$ cat src/rtl/csit_luks_keypad.sv
// Rotary/pushbutton 4-digit hex code entry with a muxed seven-segment display and an SPI sender.
// Optional macro FLASH_LOG_EN: each luks frame is followed by a 24-bit A5+code frame on the flash select.
module csit_luks_keypad #(
  parameter int DEBOUNCE_CYCLES   = 16,
  parameter int LONG_PRESS_CYCLES = 5000000,
  parameter int MUX_DIV           = 1024,
  parameter int SPI_DIV           = 4
) (
  input  logic       clk,
  input  logic       rst_n,
  input  logic       ena,
  input  logic [7:0] ui_in,
  output logic [7:0] uo_out,
  input  logic [7:0] uio_in,
  output logic [7:0] uio_out,
  output logic [7:0] uio_oe
);
  localparam int DB_W = $clog2(DEBOUNCE_CYCLES + 1);
  localparam int LP_W = $clog2(LONG_PRESS_CYCLES + 1);
  localparam int MX_W = $clog2(MUX_DIV + 1);
  localparam int SD_W = $clog2(SPI_DIV + 1);

  typedef enum logic [1:0] {S_IDLE, S_ASSERT, S_SHIFT, S_DEASSERT} spi_state_t;

  logic rst;
  assign rst = rst_n;

  logic unused_ok;
  assign unused_ok = &{1'b0, ena, uio_in, ui_in[7:3]};

  // Synchroniser; the button flops reset to the released (high) level.
  logic [2:0] sync1, sync2;
  always_ff @(posedge clk or posedge rst) begin
    if (rst) begin
      sync1 <= 3'b100;
      sync2 <= 3'b100;
    end else begin
      sync1 <= ui_in[2:0];
      sync2 <= sync1;
    end
  end

  // Encoder: detent pulses on entering 00; 11->00 is a two-bit jump and never counts.
  logic [1:0] enc_q, ab;
  logic       det_inc, det_dec;
  assign ab = sync2[1:0];
  always_ff @(posedge clk or posedge rst) begin
    if (rst) begin
      enc_q   <= 2'b00;
      det_inc <= 1'b0;
      det_dec <= 1'b0;
    end else begin
      det_inc <= 1'b0;
      det_dec <= 1'b0;
      if (ab != enc_q) begin
        enc_q <= ab;
        if (ab == 2'b00 && enc_q == 2'b10) det_inc <= 1'b1;
        if (ab == 2'b00 && enc_q == 2'b01) det_dec <= 1'b1;
      end
    end
  end

  logic [15:0] code;
  logic [1:0]  cursor;
  logic [1:0]  press_type;
  always_ff @(posedge clk or posedge rst) begin
    if (rst) begin
      code   <= 16'h0000;
      cursor <= 2'd0;
    end else begin
      if (det_inc || det_dec)
        code[{cursor, 2'b00} +: 4] <= code[{cursor, 2'b00} +: 4] + (det_inc ? 4'h1 : 4'hF);
      if (press_type == 2'd1) cursor <= cursor + 2'd1;
    end
  end

  // Debounce: counter runs only while the raw level differs from the accepted one.
  logic            btn_raw, btn_db, btn_db_q;
  logic [DB_W-1:0] db_cnt;
  assign btn_raw = ~sync2[2];
  always_ff @(posedge clk or posedge rst) begin
    if (rst) begin
      btn_db <= 1'b0;
      db_cnt <= '0;
    end else if (btn_raw == btn_db) begin
      db_cnt <= '0;
    end else if (db_cnt == DB_W'(DEBOUNCE_CYCLES - 1)) begin
      btn_db <= btn_raw;
      db_cnt <= '0;
    end else begin
      db_cnt <= db_cnt + DB_W'(1);
    end
  end

  spi_state_t spi_state, spi_next;
  logic       busy, start_luks, start_flash;
  logic [LP_W-1:0] press_cnt;

  always_ff @(posedge clk or posedge rst) begin
    if (rst) begin
      btn_db_q   <= 1'b0;
      press_cnt  <= '0;
      press_type <= 2'd0;
    end else begin
      btn_db_q   <= btn_db;
      press_type <= 2'd0;
      if (btn_db && !btn_db_q)
        press_cnt <= '0;
      else if (btn_db && press_cnt != LP_W'(LONG_PRESS_CYCLES))
        press_cnt <= press_cnt + LP_W'(1);
      if (!btn_db && btn_db_q && !busy)
        press_type <= (press_cnt >= LP_W'(LONG_PRESS_CYCLES)) ? 2'd2 : 2'd1;
    end
  end
  assign start_luks = (press_type == 2'd2);

  // Display scan: outputs are registered so they are clean (blank) straight out of reset.
  function automatic logic [6:0] hex_seg(input logic [3:0] n);
    case (n)
      4'h0: hex_seg = 7'h40;  4'h1: hex_seg = 7'h79;
      4'h2: hex_seg = 7'h24;  4'h3: hex_seg = 7'h30;
      4'h4: hex_seg = 7'h19;  4'h5: hex_seg = 7'h12;
      4'h6: hex_seg = 7'h02;  4'h7: hex_seg = 7'h78;
      4'h8: hex_seg = 7'h00;  4'h9: hex_seg = 7'h10;
      4'hA: hex_seg = 7'h08;  4'hB: hex_seg = 7'h03;
      4'hC: hex_seg = 7'h46;  4'hD: hex_seg = 7'h21;
      4'hE: hex_seg = 7'h06;  default: hex_seg = 7'h0E;
    endcase
  endfunction

  logic [MX_W-1:0] mux_cnt;
  logic [1:0]      digit_idx;
  logic [3:0]      dig_n;
  always_ff @(posedge clk or posedge rst) begin
    if (rst) begin
      mux_cnt   <= '0;
      digit_idx <= 2'd0;
      uo_out    <= 8'hFF;
      dig_n     <= 4'b1111;
    end else begin
      if (mux_cnt == MX_W'(MUX_DIV - 1)) begin
        mux_cnt   <= '0;
        digit_idx <= digit_idx + 2'd1;
      end else begin
        mux_cnt <= mux_cnt + MX_W'(1);
      end
      uo_out <= {(digit_idx != cursor), hex_seg(code[{digit_idx, 2'b00} +: 4])};
      dig_n  <= ~(4'b0001 << digit_idx);
    end
  end

  // SPI master, mode 0 MSB first. sh is left-aligned so bit 23 is always the bit on MOSI.
  logic [SD_W-1:0] div_cnt;
  logic            div_last, sclk_hi, tgt_flash;
  logic [4:0]      bit_cnt, frame_last;
  logic [23:0]     sh;
  logic [15:0]     code_snap;
  logic            sclk, ss_luks_n, ss_flash_n, mosi;

  assign div_last = (div_cnt == SD_W'(SPI_DIV - 1));
  assign busy     = (spi_state != S_IDLE) || start_flash;

  always_ff @(posedge clk or posedge rst) begin
    if (rst) spi_state <= S_IDLE;
    else     spi_state <= spi_next;
  end

  always_comb begin
    spi_next = spi_state;
    case (spi_state)
      S_IDLE:     if (start_luks || start_flash) spi_next = S_ASSERT;
      S_ASSERT:   if (div_last) spi_next = S_SHIFT;
      S_SHIFT:    if (div_last && !sclk_hi && bit_cnt == frame_last) spi_next = S_DEASSERT;
      S_DEASSERT: if (div_last) spi_next = S_IDLE;
      default:    spi_next = S_IDLE;
    endcase
  end

  always_ff @(posedge clk or posedge rst) begin
    if (rst) begin
      div_cnt    <= '0;
      sclk_hi    <= 1'b0;
      bit_cnt    <= 5'd0;
      frame_last <= 5'd0;
      sh         <= 24'h0;
      tgt_flash  <= 1'b0;
      code_snap  <= 16'h0;
    end else if (spi_state == S_IDLE) begin
      div_cnt <= '0;
      sclk_hi <= 1'b0;
      bit_cnt <= 5'd0;
      if (start_luks) begin
        sh         <= {code, 8'h00};
        code_snap  <= code;
        frame_last <= 5'd15;
        tgt_flash  <= 1'b0;
      end else if (start_flash) begin
        sh         <= {8'hA5, code_snap};
        frame_last <= 5'd23;
        tgt_flash  <= 1'b1;
      end
    end else begin
      div_cnt <= div_last ? '0 : div_cnt + SD_W'(1);
      if (spi_state == S_ASSERT && div_last) sclk_hi <= 1'b1;
      if (spi_state == S_SHIFT && div_last) begin
        sclk_hi <= ~sclk_hi;
        if (sclk_hi) sh <= {sh[22:0], 1'b0};
        else         bit_cnt <= bit_cnt + 5'd1;
      end
    end
  end

`ifdef FLASH_LOG_EN
  logic flash_pend;
  always_ff @(posedge clk or posedge rst) begin
    if (rst)
      flash_pend <= 1'b0;
    else if (spi_state == S_DEASSERT && div_last && !tgt_flash)
      flash_pend <= 1'b1;
    else if (spi_state == S_IDLE)
      flash_pend <= 1'b0;
  end
  assign start_flash = flash_pend;
`else
  assign start_flash = 1'b0;
`endif

  always_comb begin
    sclk       = (spi_state == S_SHIFT) && sclk_hi;
    ss_luks_n  = !((spi_state != S_IDLE) && !tgt_flash);
    ss_flash_n = !((spi_state != S_IDLE) && tgt_flash);
    mosi       = (spi_state != S_IDLE) && sh[23];
  end

  assign uio_out = {mosi, ss_luks_n, ss_flash_n, sclk, dig_n};
  assign uio_oe  = 8'hFF;
endmodule

$ cat config.mk
export PLATFORM = ihp-sg13g2
export DESIGN_NAME = csit_luks_keypad
export DESIGN_NICKNAME = d
export VERILOG_FILES = /design/src/rtl/csit_luks_keypad.sv
export SDC_FILE = /design/constraint.sdc
export NUM_CORES = 1
export LEC_CHECK = 0
export BUFFER_PORTS_ARGS = -buffer_cell sg13g2_buf_4
export CAP_MARGIN = 20
export CORE_MARGIN = 20
export CORE_UTILIZATION = 52
export DETAILED_ROUTE_END_ITERATION = 6
export PLACE_DENSITY_LB_ADDON = 0.1
export SYNTH_ARGS = -nofsm -noshare
export SYNTH_HDL_FRONTEND = slang
export SYNTH_SLANG_ARGS = --single-unit
export TNS_END_PERCENT = 30
$ cat constraint.sdc
create_clock -name clk -period 6.9 [get_ports clk]
set_clock_uncertainty 0.2 [all_clocks]
set_input_delay 0.69 -clock clk [delete_from_list [all_inputs] [get_ports clk]]
set_output_delay 0.69 -clock clk [all_outputs]
set_load 0.01 [all_outputs]
### Word level (Yosys, flattened, before mapping)

Memory sizes are Yosys's and may differ from the RTL's. A register that Yosys moved wholly into a read port is not among the register bits.
Cells that the tools add are included.

| storage, ports and cells | value |
|---|---|
| memory bits (read-only) | 112 |
| output and inout bits | 24 |
| memories kept | 1 |
| word-level logic and storage cells | 129 |
| register bits | 126 |
| input port bits | 19 |

Memories:

| memory | words | bits a word | rd ports | clocked after Yosys merged registers in | wr ports | RTL line | source |
|---|---|---|---|---|---|---|---|
| (no name shown) | 16 | 7 | 1 | 1 | 0 | 119 | `case (n)` |

| operators by class | value |
|---|---|
| add/subtract/negate cells | 9 |
| equal/unequal tests | 20 |
| bitwise operators | 4 |
| muxes and demuxes | 32 |
| shifts and indexed selects | 5 |
| order comparisons | 1 |
| reduce and logical (&&, ||, !) cells | 34 |

Operators with widths:

| cell | count |
|---|---|
| two-way mux 24 bit | 4 |
| two-way mux 23 bit | 2 |
| variable part select 16 x 5 -> 4 bit | 2 |
| two-way mux 5 bit | 6 |
| adder 23 x 1 -> 23 bit (second input constant) | 1 |
| greater-or-equal comparator 23 bit (second input constant) | 1 |
| != test 23 bit (second input constant) | 1 |
| bitwise mux 16 bit | 1 |
| variable shift 4 x 6 -> 16 bit (first input constant) | 1 |
| variable part select 4 x 6 -> 16 bit | 1 |
| logical AND 1 bit | 14 |
| two-way mux 2 bit | 6 |
| adder 11 x 1 -> 11 bit (second input constant) | 1 |
| equality test 11 x 10 -> 1 bit (second input constant) | 1 |
| two-way mux 11 bit | 1 |
| adder 5 x 1 -> 5 bit (second input constant) | 2 |
| equality test 2 bit (second input constant) | 4 |
| two-way mux 1 bit | 8 |
| != test 2 bit (second input constant) | 4 |
| case mux 2 bit (4 select lines) | 1 |
| nonzero test 2 bit | 4 |
| zero test 1 bit | 7 |
| equality test 2 x 1 -> 1 bit (second input constant) | 3 |
| two-way mux 3 bit | 2 |
| other kinds (20) | 27 |

### Depth between registers and ports, before layout

Gate-level depths: netlist of the first run.

| depth | value |
|---|---|
| depth after elaboration | 5 |
| depth in mapped cells | 9 |
| mapped depth without buffers | 6 |

### Worst setup path after synthesis of the first run

Ideal clock, no wire load.

| timing path | value |
|---|---|
| path type | register to output |
| from | register spi_state[1] |
| to | output uio_out[7] |
| arrival time | 0.671 ns |
| buffers on the path | 3 |
| setup slack | 5.339 ns |
| data required time | 6.010 ns |
| stages on the path, launching flop included | 6 |
| cells stage by stage | dfrbpq_1 buf_2 nor2_1 buf_1 nor2b_1 buf_1 |

| between the ends | value |
|---|---|
| longest elaborated chain between the ends | 2 |

Ends and longest elaborated chain:

| element | RTL line | source |
|---|---|---|
| start: declaration | 95 | `spi_state_t spi_state, spi_next;` |
| start signal: assignment | 165 | `else spi_state <= spi_next;` |
| nonzero test 2 bit | 232 | `mosi = (spi_state != S_IDLE) && sh[23];` |
| logical AND 1 bit | 232 |  |
| end: declaration | 15 | `output logic [7:0] uio_out,` |

Every way passes these cells.

==> impl_metrics.toml, run 1 <==
[synthesis]
ys_warn_count = 1
netlist_instances = 555
syn_area_mm2 = 0.0100
synth-seq-cells = 113
synth.avg_cell_area_um2 = 18.1
synthDistinctLibCells = 37
ys_seq_area_frac = 0.551

[timing]
setup_tns_ps = 0
fmax_mhz = 526
maxSlewHeadroom = 0.820
rsz0062_at_grt = "false"
drv_fanout = 1
final-setup-viol-count = 0
period_share = 0.275
period_minus_slack_ps = 1900
worst_pin_slew_ps = 451
drv_slew = 0
hold_viol_final = 0

[finish]
area_growth_pct = 17.6
seqCellArea_mm2 = 0.00554
multi_input_area_mm2 = 0.00381
diodes = 0
drive_gt1_frac = 0.117
fin_cells = 642
fillers = 936
utilization = 0.626
final_nets = 648
fin_area_mm2 = 0.0118

[critical_path]
critPathKind = "in -> async"
crit_required_ps = 6880
critPathLaunchType = "input port"
crit_path_max_incr_delay_ps = 240
worstPathCellList = "buf_4 -> inv_1 -> buf_1 -> buf_1 -> buf_1 -> buf_1 -> buf_1"
crit_fanout = 8
worstPathArrival_ps = 1880
ff2ff_path_depth = 7
crit_slowest_cell = "buf_1"
critPathCaptureType = "asynchronous set/reset pin"
cp_common_cell = "buf_1"

[routing]
wl_per_cell_um = 23.0
vias = 3860
antenna_left = 0
first_iter_violations = 154
drc = 0
viasPerCell = 6.01
wirelength_um = 14700
drt_first_pass_iters = 4

[clock_tree]
clock_latency_ps = 360
clock-root-buffer = "buf_8"
clk_pin_slew_ps = 20
htreeDepth = 5
cts_buffers = 49
cts_buffer_depth = 3
clock-sinks = 113
cts_tree = "built"

[status]
outcome = "finished, violations left"
violations = "max-fanout violations"

[power_and_ir_drop]
power.leakage_nw = 526
internal-power_mw = 1.70
power_switching_mw = 0.370
peakVddDrop_v = 0.00225
netSwitchingFraction = 0.179
clkPwrFrac = 0.462
p_seq_frac = 0.454
power_density_mw_per_mm2 = 175
combPwrFrac = 0.083

[global_routing]
grt-ovfl-total = 0
grt_pass1_wl_um = 24700
grt_pass1_vias = 4061
grt_max_degree = 17
grt_use_total = 0.0665
antenna_found_initial = 0

[die]
top_level_ports = 43
die-height_um = 179
std_cell_rows = 36
core_area_mm2 = 0.0189
die-area_mm2 = 0.0320
start_util = 0.532
taps = 0
die_x_um = 179

[placed_design]
gp_congestion = 0.488
dp_hpwl_um = 10600
place_area_mm2 = 0.0102
dpl.cell_count = 575
io_buffer_count = 19

[hold_path]
holdCritPathClass = "reg -> reg"
whs_path_depth = 0

[flow_run]
maxCapViolCount = 0
stage by stage:
step	setup slack [ps]	total power [mW]	hold slack (ps)
floorplan	3860	1.07	-16.4
global placement	4630	1.11	-16.1
detailed placement	4570	1.12	-12.9
CTS	4950	2.08	22.8
global route	4850	2.14	35.4
finish	5000	2.07	20.3
worst max-delay path, delay by kind of cell:
| kind | cells | cell delay, ps |
|---|---|---|
| buffers and inverters | 7 | 1190 |
sequential cells by signal (all words and copies together), names as in the netlist, 3 cells and up:
register / flops
db_cnt: 5
code: 16
uo_out: 8
press_cnt: 23
bit_cnt: 5
mux_cnt: 11
dig_n: 4
sh: 16
div_cnt: 3
sync2: 3
sync1: 3
cell families (layout without fill, tap and decap cells):
family	after synthesis	after routing	synth area share
and+or+nand+nor	202	202	0.181
DFF	113	113	0.551
AOI/OAI and AO/OA	101	101	0.0957
buffers and inverters	82	161	0.0685
xor gates and xnor gates	39	39	0.0564
muxes	17	17	0.0466
other	1	9	0.000723
final cells by class:
cell class | count | area share
tie cells | 9 | 0.00553
repair buffers | 64 | 0.0533
clock inverters | 15 | 0.00691
flip-flops and latches | 113 | 0.469
clock buffers | 49 | 0.127
inverters | 33 | 0.0152
multi-input cells | 359 | 0.323
layer usage:
layer   wire length (um)  GRT usage  vias up  part of all wire
Metal1                 -          -     2112                 -
Metal2              8020      0.164     1710              0.54
Metal3              6480      0.107       38              0.44
Metal4               246    0.00143        0             0.017
Metal5                 0          0        -                 0
path summary, 6_finish.rpt:
check	from	to	slack, ps
max in group clk	btn_db_q	press_cnt[17]	5050
min reg2reg	sync2[0]	enc_q[0]	20
max	rst_n	spi_state[1]	5000
min in group asynchronous	rst_n	enc_q[1]	530
max reg2reg	btn_db_q	press_cnt[17]	5050
min	sync2[0]	enc_q[0]	20
power by group through the flow:
stage          Combinational, mW  Clock, mW  Sequential (mW)
2_1_floorplan              0.125          0            0.946
3_3_place_gp               0.165          0            0.947
3_5_place_dp               0.171          0            0.948
4_1_cts                    0.173      0.966            0.941
5_1_grt                    0.193       1.00            0.943
6_report                   0.172      0.957            0.940
layout by cell type, fill, tap and decap left out, drive strengths merged, types with 10 or more instances in the layout:
master	n
xor2	20
nor2b	25
nand4	11
nor3	10
nand2b	13
inv	48
nand2	41
dfrbpq	113
or3	10
o21ai	45
xnor2	19
nand3	18
nor2	43
buf	110
a21oi	42
synthesized netlist by cell type (all sizes together):
cell	number	area, um^2
or2	7	65.3
a221oi	1	14.5
tiehi	1	7.26
mux2	9	163
xnor2	19	276
a21oi	42	386
buf	49	508
mux4	8	305
nor2b	25	227
xor2	20	290
dfrbpq	113	5540
nor3	10	105
nand3	18	163
or4	1	14.5
inv	33	180
nor4	8	98.0
or3	10	127
nand4	11	120
nand3b	1	12.7
and4	3	43.5
a21o	6	76.2
and2	9	81.6
o21ai	45	408
nor2	43	316
a22oi	7	75.9
nand2b	13	118
nand2	41	301
and3	2	25.4
timing repair:
item                      4_1_cts  5_1_grt
hold endpoints to repair        3        0
resized for setup               0        0
setup buffers                   0        0
hold buffers                    3        0
(Power assumes the default switching activity.)
==> inputs of run 2 (changes only) <==
--- a/config.mk
+++ b/config.mk
@@ -5,6 +5,7 @@
 export SDC_FILE = /design/constraint.sdc
 export NUM_CORES = 1
 export LEC_CHECK = 0
+export ABC_AREA = 1
 export BUFFER_PORTS_ARGS = -buffer_cell sg13g2_buf_4
 export CAP_MARGIN = 20
 export CORE_MARGIN = 20
==> constraint.sdc (replaced) <==
create_clock -name clk -period 1.91 [get_ports clk]
set_clock_uncertainty 0.2 [all_clocks]
set_input_delay 0.191 -clock clk [delete_from_list [all_inputs] [get_ports clk]]
set_output_delay 0.191 -clock clk [all_outputs]
set_load 0.01 [all_outputs]
==> impl_metrics.toml, run 2 <==
[critical_path]
worstPathArrival_ps = 1290
critPathCaptureType = "primary output"
r2r_setup_slack_ps = 230
crit_required_ps = 1520
crit_fanout = 8
critPathKind = "reg -> out"
critPathLaunchType = "flip-flop"

[status]
outcome = "finished, violations left"
violations = "max-fanout violations"

[power_and_ir_drop]
power_switching_mw = 1.11
clkPwrFrac = 0.336
peakVddDrop_v = 0.00510
p_seq_frac = 0.569
combPwrFrac = 0.096
power.leakage_nw = 492
power_density_mw_per_mm2 = 536
total_power_mw = 5.93
internal-power_mw = 4.82
netSwitchingFraction = 0.186

[die]
std_cell_rows = 35
taps = 0
top_level_ports = 43
die_x_um = 176
start_util = 0.536
die-area_mm2 = 0.0310
die-height_um = 176
core_area_mm2 = 0.0180

[finish]
final_cell_mix = "dfrbpq_1, nor2_1, inv_1"
area_growth_pct = 14.7
fin_cells = 716
fin_area_mm2 = 0.0111
drive_gt1_frac = 0.120
largest_register_ffs = 23
fillers = 940
top_register = "press_cnt"
final_common_cell = "dfrbpq_1"
reg_top3 = "press_cnt x23, code x16, sh x16"
utilization = 0.615
final_nets = 722
diodes = 0

[clock_tree]
cts_tree = "built"
hold_buffers = 5
htreeDepth = 5
cts_setup_buffers = 0
clock-sinks = 113
cts_buffers = 49
cts.repair.resized = 0
cts_buffer_depth = 3
clock_latency_ps = 420
clk_pin_slew_ps = 40
clock-root-buffer = "buf_4"

[placed_design]
place_area_mm2 = 0.0100
dp_hpwl_um = 11000
gp_congestion = 0.488
dpl.cell_count = 646
pre_cts_ws_ps = 268
io_buffer_count = 19

[synthesis]
netlist.area_leader.share = 0.574
synthDistinctLibCells = 30
synth_common_cells = "dfrbpq_1, nor2_1, nand2_1, inv_1, a21oi_1"
syn_area_mm2 = 0.00964
synthTopCellsByArea = "dfrbpq_1, nor2_1, nand2_1"
yosysMostFrequentCell = "dfrbpq_1"
ys_seq_area_frac = 0.574
synth.avg_cell_area_um2 = 15.8
synth-seq-cells = 113
ys.flop_type = "dfrbpq_1"
netlist_instances = 610
ys_warn_count = 1
yosys.area.top_type = "dfrbpq_1"

[timing]
setup_tns_ps = 0
hold_viol_final = 0
maxSlewHeadroom = 0.872
hold_slack_ps = 0.664
drv_fanout = 1
setup_ws_ps = 228
fmax_mhz = 594
worst_pin_slew_ps = 320
drv_slew = 0
period_share = 0.881
final-setup-viol-count = 0
period_minus_slack_ps = 1680
rsz0062_at_grt = "false"

[routing]
vias = 4150
drt_first_pass_iters = 4
wl_per_cell_um = 21.0
antenna_left = 0
wirelength_um = 15100
first_iter_violations = 141
viasPerCell = 5.80
drc = 0

[hold_path]
holdCritPathClass = "reg -> reg"

[global_routing]
grt-ovfl-total = 0
grt_max_degree = 17
grt_pass1_wl_um = 25400
antenna_found_initial = 0
grt_use_total = 0.0689
grt_pass1_vias = 4253

[flow_run]
maxCapViolCount = 0
[run 2: worst max-delay path, stage by stage, from the launching register on]
cell	delay [ps]
dfrbpq_1	210
nor2_1	120
buf_1	180
buf_1	210
buf_4	150
[run 2: routing by layer]
layer | up-vias | routed length, um | GRT usage
Metal1 | 2236 | - | -
Metal2 | 1839 | 7970 | 0.173
Metal3 | 73 | 6770 | 0.109
Metal4 | 2 | 320 | 0.000733
Metal5 | - | 3 | 0
[run 2: cell type report]
| cell class | instances | area, um^2 | area share |
|---|---|---|---|
| repair buffers | 63 | 653 | 0.0591 |
| tie cells | 9 | 65.3 | 0.00591 |
| inverters | 77 | 428 | 0.0387 |
| multi-input cells | 390 | 3430 | 0.311 |
| flip-flops and latches | 113 | 5540 | 0.501 |
| clock buffers | 49 | 856 | 0.0775 |
| clock inverters | 15 | 81.6 | 0.00739 |
[run 2: cells by family after synthesis]
| group | after synthesis | synth area share |
|---|---|---|
| compound gates | 105 | 0.102 |
| xor+xnor | 19 | 0.0286 |
| buf+inv | 106 | 0.0687 |
| flops | 113 | 0.574 |
| other cells | 1 | 0.000753 |
| simple gates | 266 | 0.226 |
[run 2: worst paths after layout]
check | depth (start not counted) | startpoint | endpoint
setup / recovery | 4 | spi_state[1] | uio_out[6]
setup reg to reg | 9 | press_cnt[0] | press_cnt[22]
hold reg to reg | 0 | sync1[1] | sync2[1]
min in group asynchronous | 4 | rst_n | code[9]
max in group asynchronous | 6 | rst_n | mux_cnt[9]
hold / removal | 0 | sync1[1] | sync2[1]
[run 2: power groups by stage]
stage / Combinational (mW) / Sequential [mW] / Clock, mW
global placement: 0.546 / 3.41 / 0
finish: 0.567 / 3.37 / 1.99
global route: 0.642 / 3.38 / 2.15
detailed placement: 0.561 / 3.41 / 0
floorplan: 0.379 / 3.39 / 0
CTS: 0.569 / 3.37 / 2.02
==> inputs of run 3 (changes only) <==
--- a/config.mk
+++ b/config.mk
@@ -10,6 +10,7 @@
 export CAP_MARGIN = 20
 export CORE_MARGIN = 20
 export CORE_UTILIZATION = 52
+export CTS_BUF_LIST = sg13g2_buf_4
 export DETAILED_ROUTE_END_ITERATION = 6
 export PLACE_DENSITY_LB_ADDON = 0.1
 export SYNTH_ARGS = -nofsm -noshare
==> impl_metrics.toml, run 3 (synthesis results as in run 2) <==
[finish]
drive_gt1_frac = 0.120
diodes = 0
reg_top3 = "press_cnt x23, code x16, sh x16"
utilization = 0.606
fillers = 958
top_register = "press_cnt"
fin_area_mm2 = 0.0109
multi_input_area_mm2 = 0.00343
largest_register_ffs = 23
final_nets = 721
final_common_cell = "dfrbpq_1"
seqCellArea_mm2 = 0.00554
final_cell_mix = "dfrbpq_1, nor2_1, inv_1"
area_growth_pct = 13.0
fin_cells = 715

[timing]
final-setup-viol-count = 0
period_minus_slack_ps = 1690
rsz0062_at_grt = "false"
hold_slack_ps = 2.25
setup_tns_ps = 0
drv_slew = 0
worst_pin_slew_ps = 323
drv_fanout = 1
maxSlewHeadroom = 0.871
period_share = 0.884
hold_viol_final = 0
fmax_mhz = 592

[die]
std_cell_rows = 35
core_area_mm2 = 0.0180
die_x_um = 176
taps = 0
die-area_mm2 = 0.0310
start_util = 0.536
top_level_ports = 43
die-height_um = 176

[global_routing]
grt-ovfl-total = 0
grt_max_degree = 17
grt_pass1_wl_um = 25400
antenna_found_initial = 0
grt_use_total = 0.0694
grt_pass1_vias = 4262

[critical_path]
crit_required_ps = 1960
crit_fanout = 7
critPathLaunchType = "flip-flop"
critPathCaptureType = "flip-flop"
critPathKind = "reg -> reg"
worstPathArrival_ps = 1730

[routing]
first_iter_violations = 147
drc = 0
vias = 4114
antenna_left = 0
wl_per_cell_um = 21.1
wirelength_um = 15100
drt_first_pass_iters = 4
viasPerCell = 5.75

[clock_tree]
cts_buffer_depth = 3
clock-sinks = 113
htreeDepth = 5
clk_pin_slew_ps = 40
clock-root-buffer = "buf_4"
clock_latency_ps = 380
cts_tree = "built"
cts_buffers = 49

[power_and_ir_drop]
power_density_mw_per_mm2 = 511
peakVddDrop_v = 0.00642
power.leakage_nw = 495

[placed_design]
dp_hpwl_um = 11000
dpl.cell_count = 646
place_area_mm2 = 0.0100
gp_congestion = 0.488
io_buffer_count = 19

[status]
violations = "max-fanout violations"
outcome = "finished, violations left"

[flow_run]
maxCapViolCount = 0

[hold_path]
holdCritPathClass = "reg -> reg"
run 3: cell types whose count changed in the layout (fill, tap and decap cells not counted):
cell           change
buf_8             -16
buf_4             +16
dlygate4sd3_1      -1
run 3: per-stage QoR:
| step | setup slack, ps | power, mW |
|---|---|---|
| 5_1_grt | 21.7 | 5.80 |
| 3_3_place_gp | 328 | 3.95 |
| 3_5_place_dp | 268 | 3.97 |
| 4_1_cts | 218 | 5.60 |
| 2_1_floorplan | 321 | 3.77 |
| 6_report | 221 | 5.57 |
run 3: layout make-up:
class	count	share of cell area
Sequential cell	113	0.508
Multi-Input combinational cell	390	0.315
Clock buffer	49	0.0653
Timing Repair Buffer	62	0.0585
Inverter	77	0.0393
Clock inverter	15	0.00750
Tie cell	9	0.00600
run 3: layer usage:
layer | track usage | wire length, um
Metal3 | 0.110 | 6730
Metal4 | 0.00147 | 341
Metal5 | 0 | 0
Metal2 | 0.174 | 8010
run 3: power by group:
part	internal, mW	switching, mW
registers	3.33	0.0418
clock network	0.956	0.670
logic	0.228	0.339
run 3: path summary, 6_finish.rpt:
path	startpoint	end	slack (ps)	cells after the start
max in group asynchronous	rst_n	mux_cnt[6]	730	6
min in group asynchronous	rst_n	code[8]	370	4
max	cursor[1]	code[11]	220	10
min reg2reg	sync1[1]	sync2[1]	2	0
min	sync1[1]	sync2[1]	2	0
max reg2reg	cursor[1]	code[11]	220	10
run 3: worst max-delay path, stage by stage (launching register included):
cell and delay [ps]:
dfrbpq_1 260, inv_1 120, nand2_1 110, nor2_1 50, nor2_1 80, nand3_1 190, a21oi_1 170, nand2_1 100
nand3_1 50, nand2_1 130, a21oi_1 100
run 3: repair_timing:
item	4_1_cts	5_1_grt
endpoints found under the hold margin	13	0
resized for setup	0	0
hold buffers	5	0
setup buffers	0	0
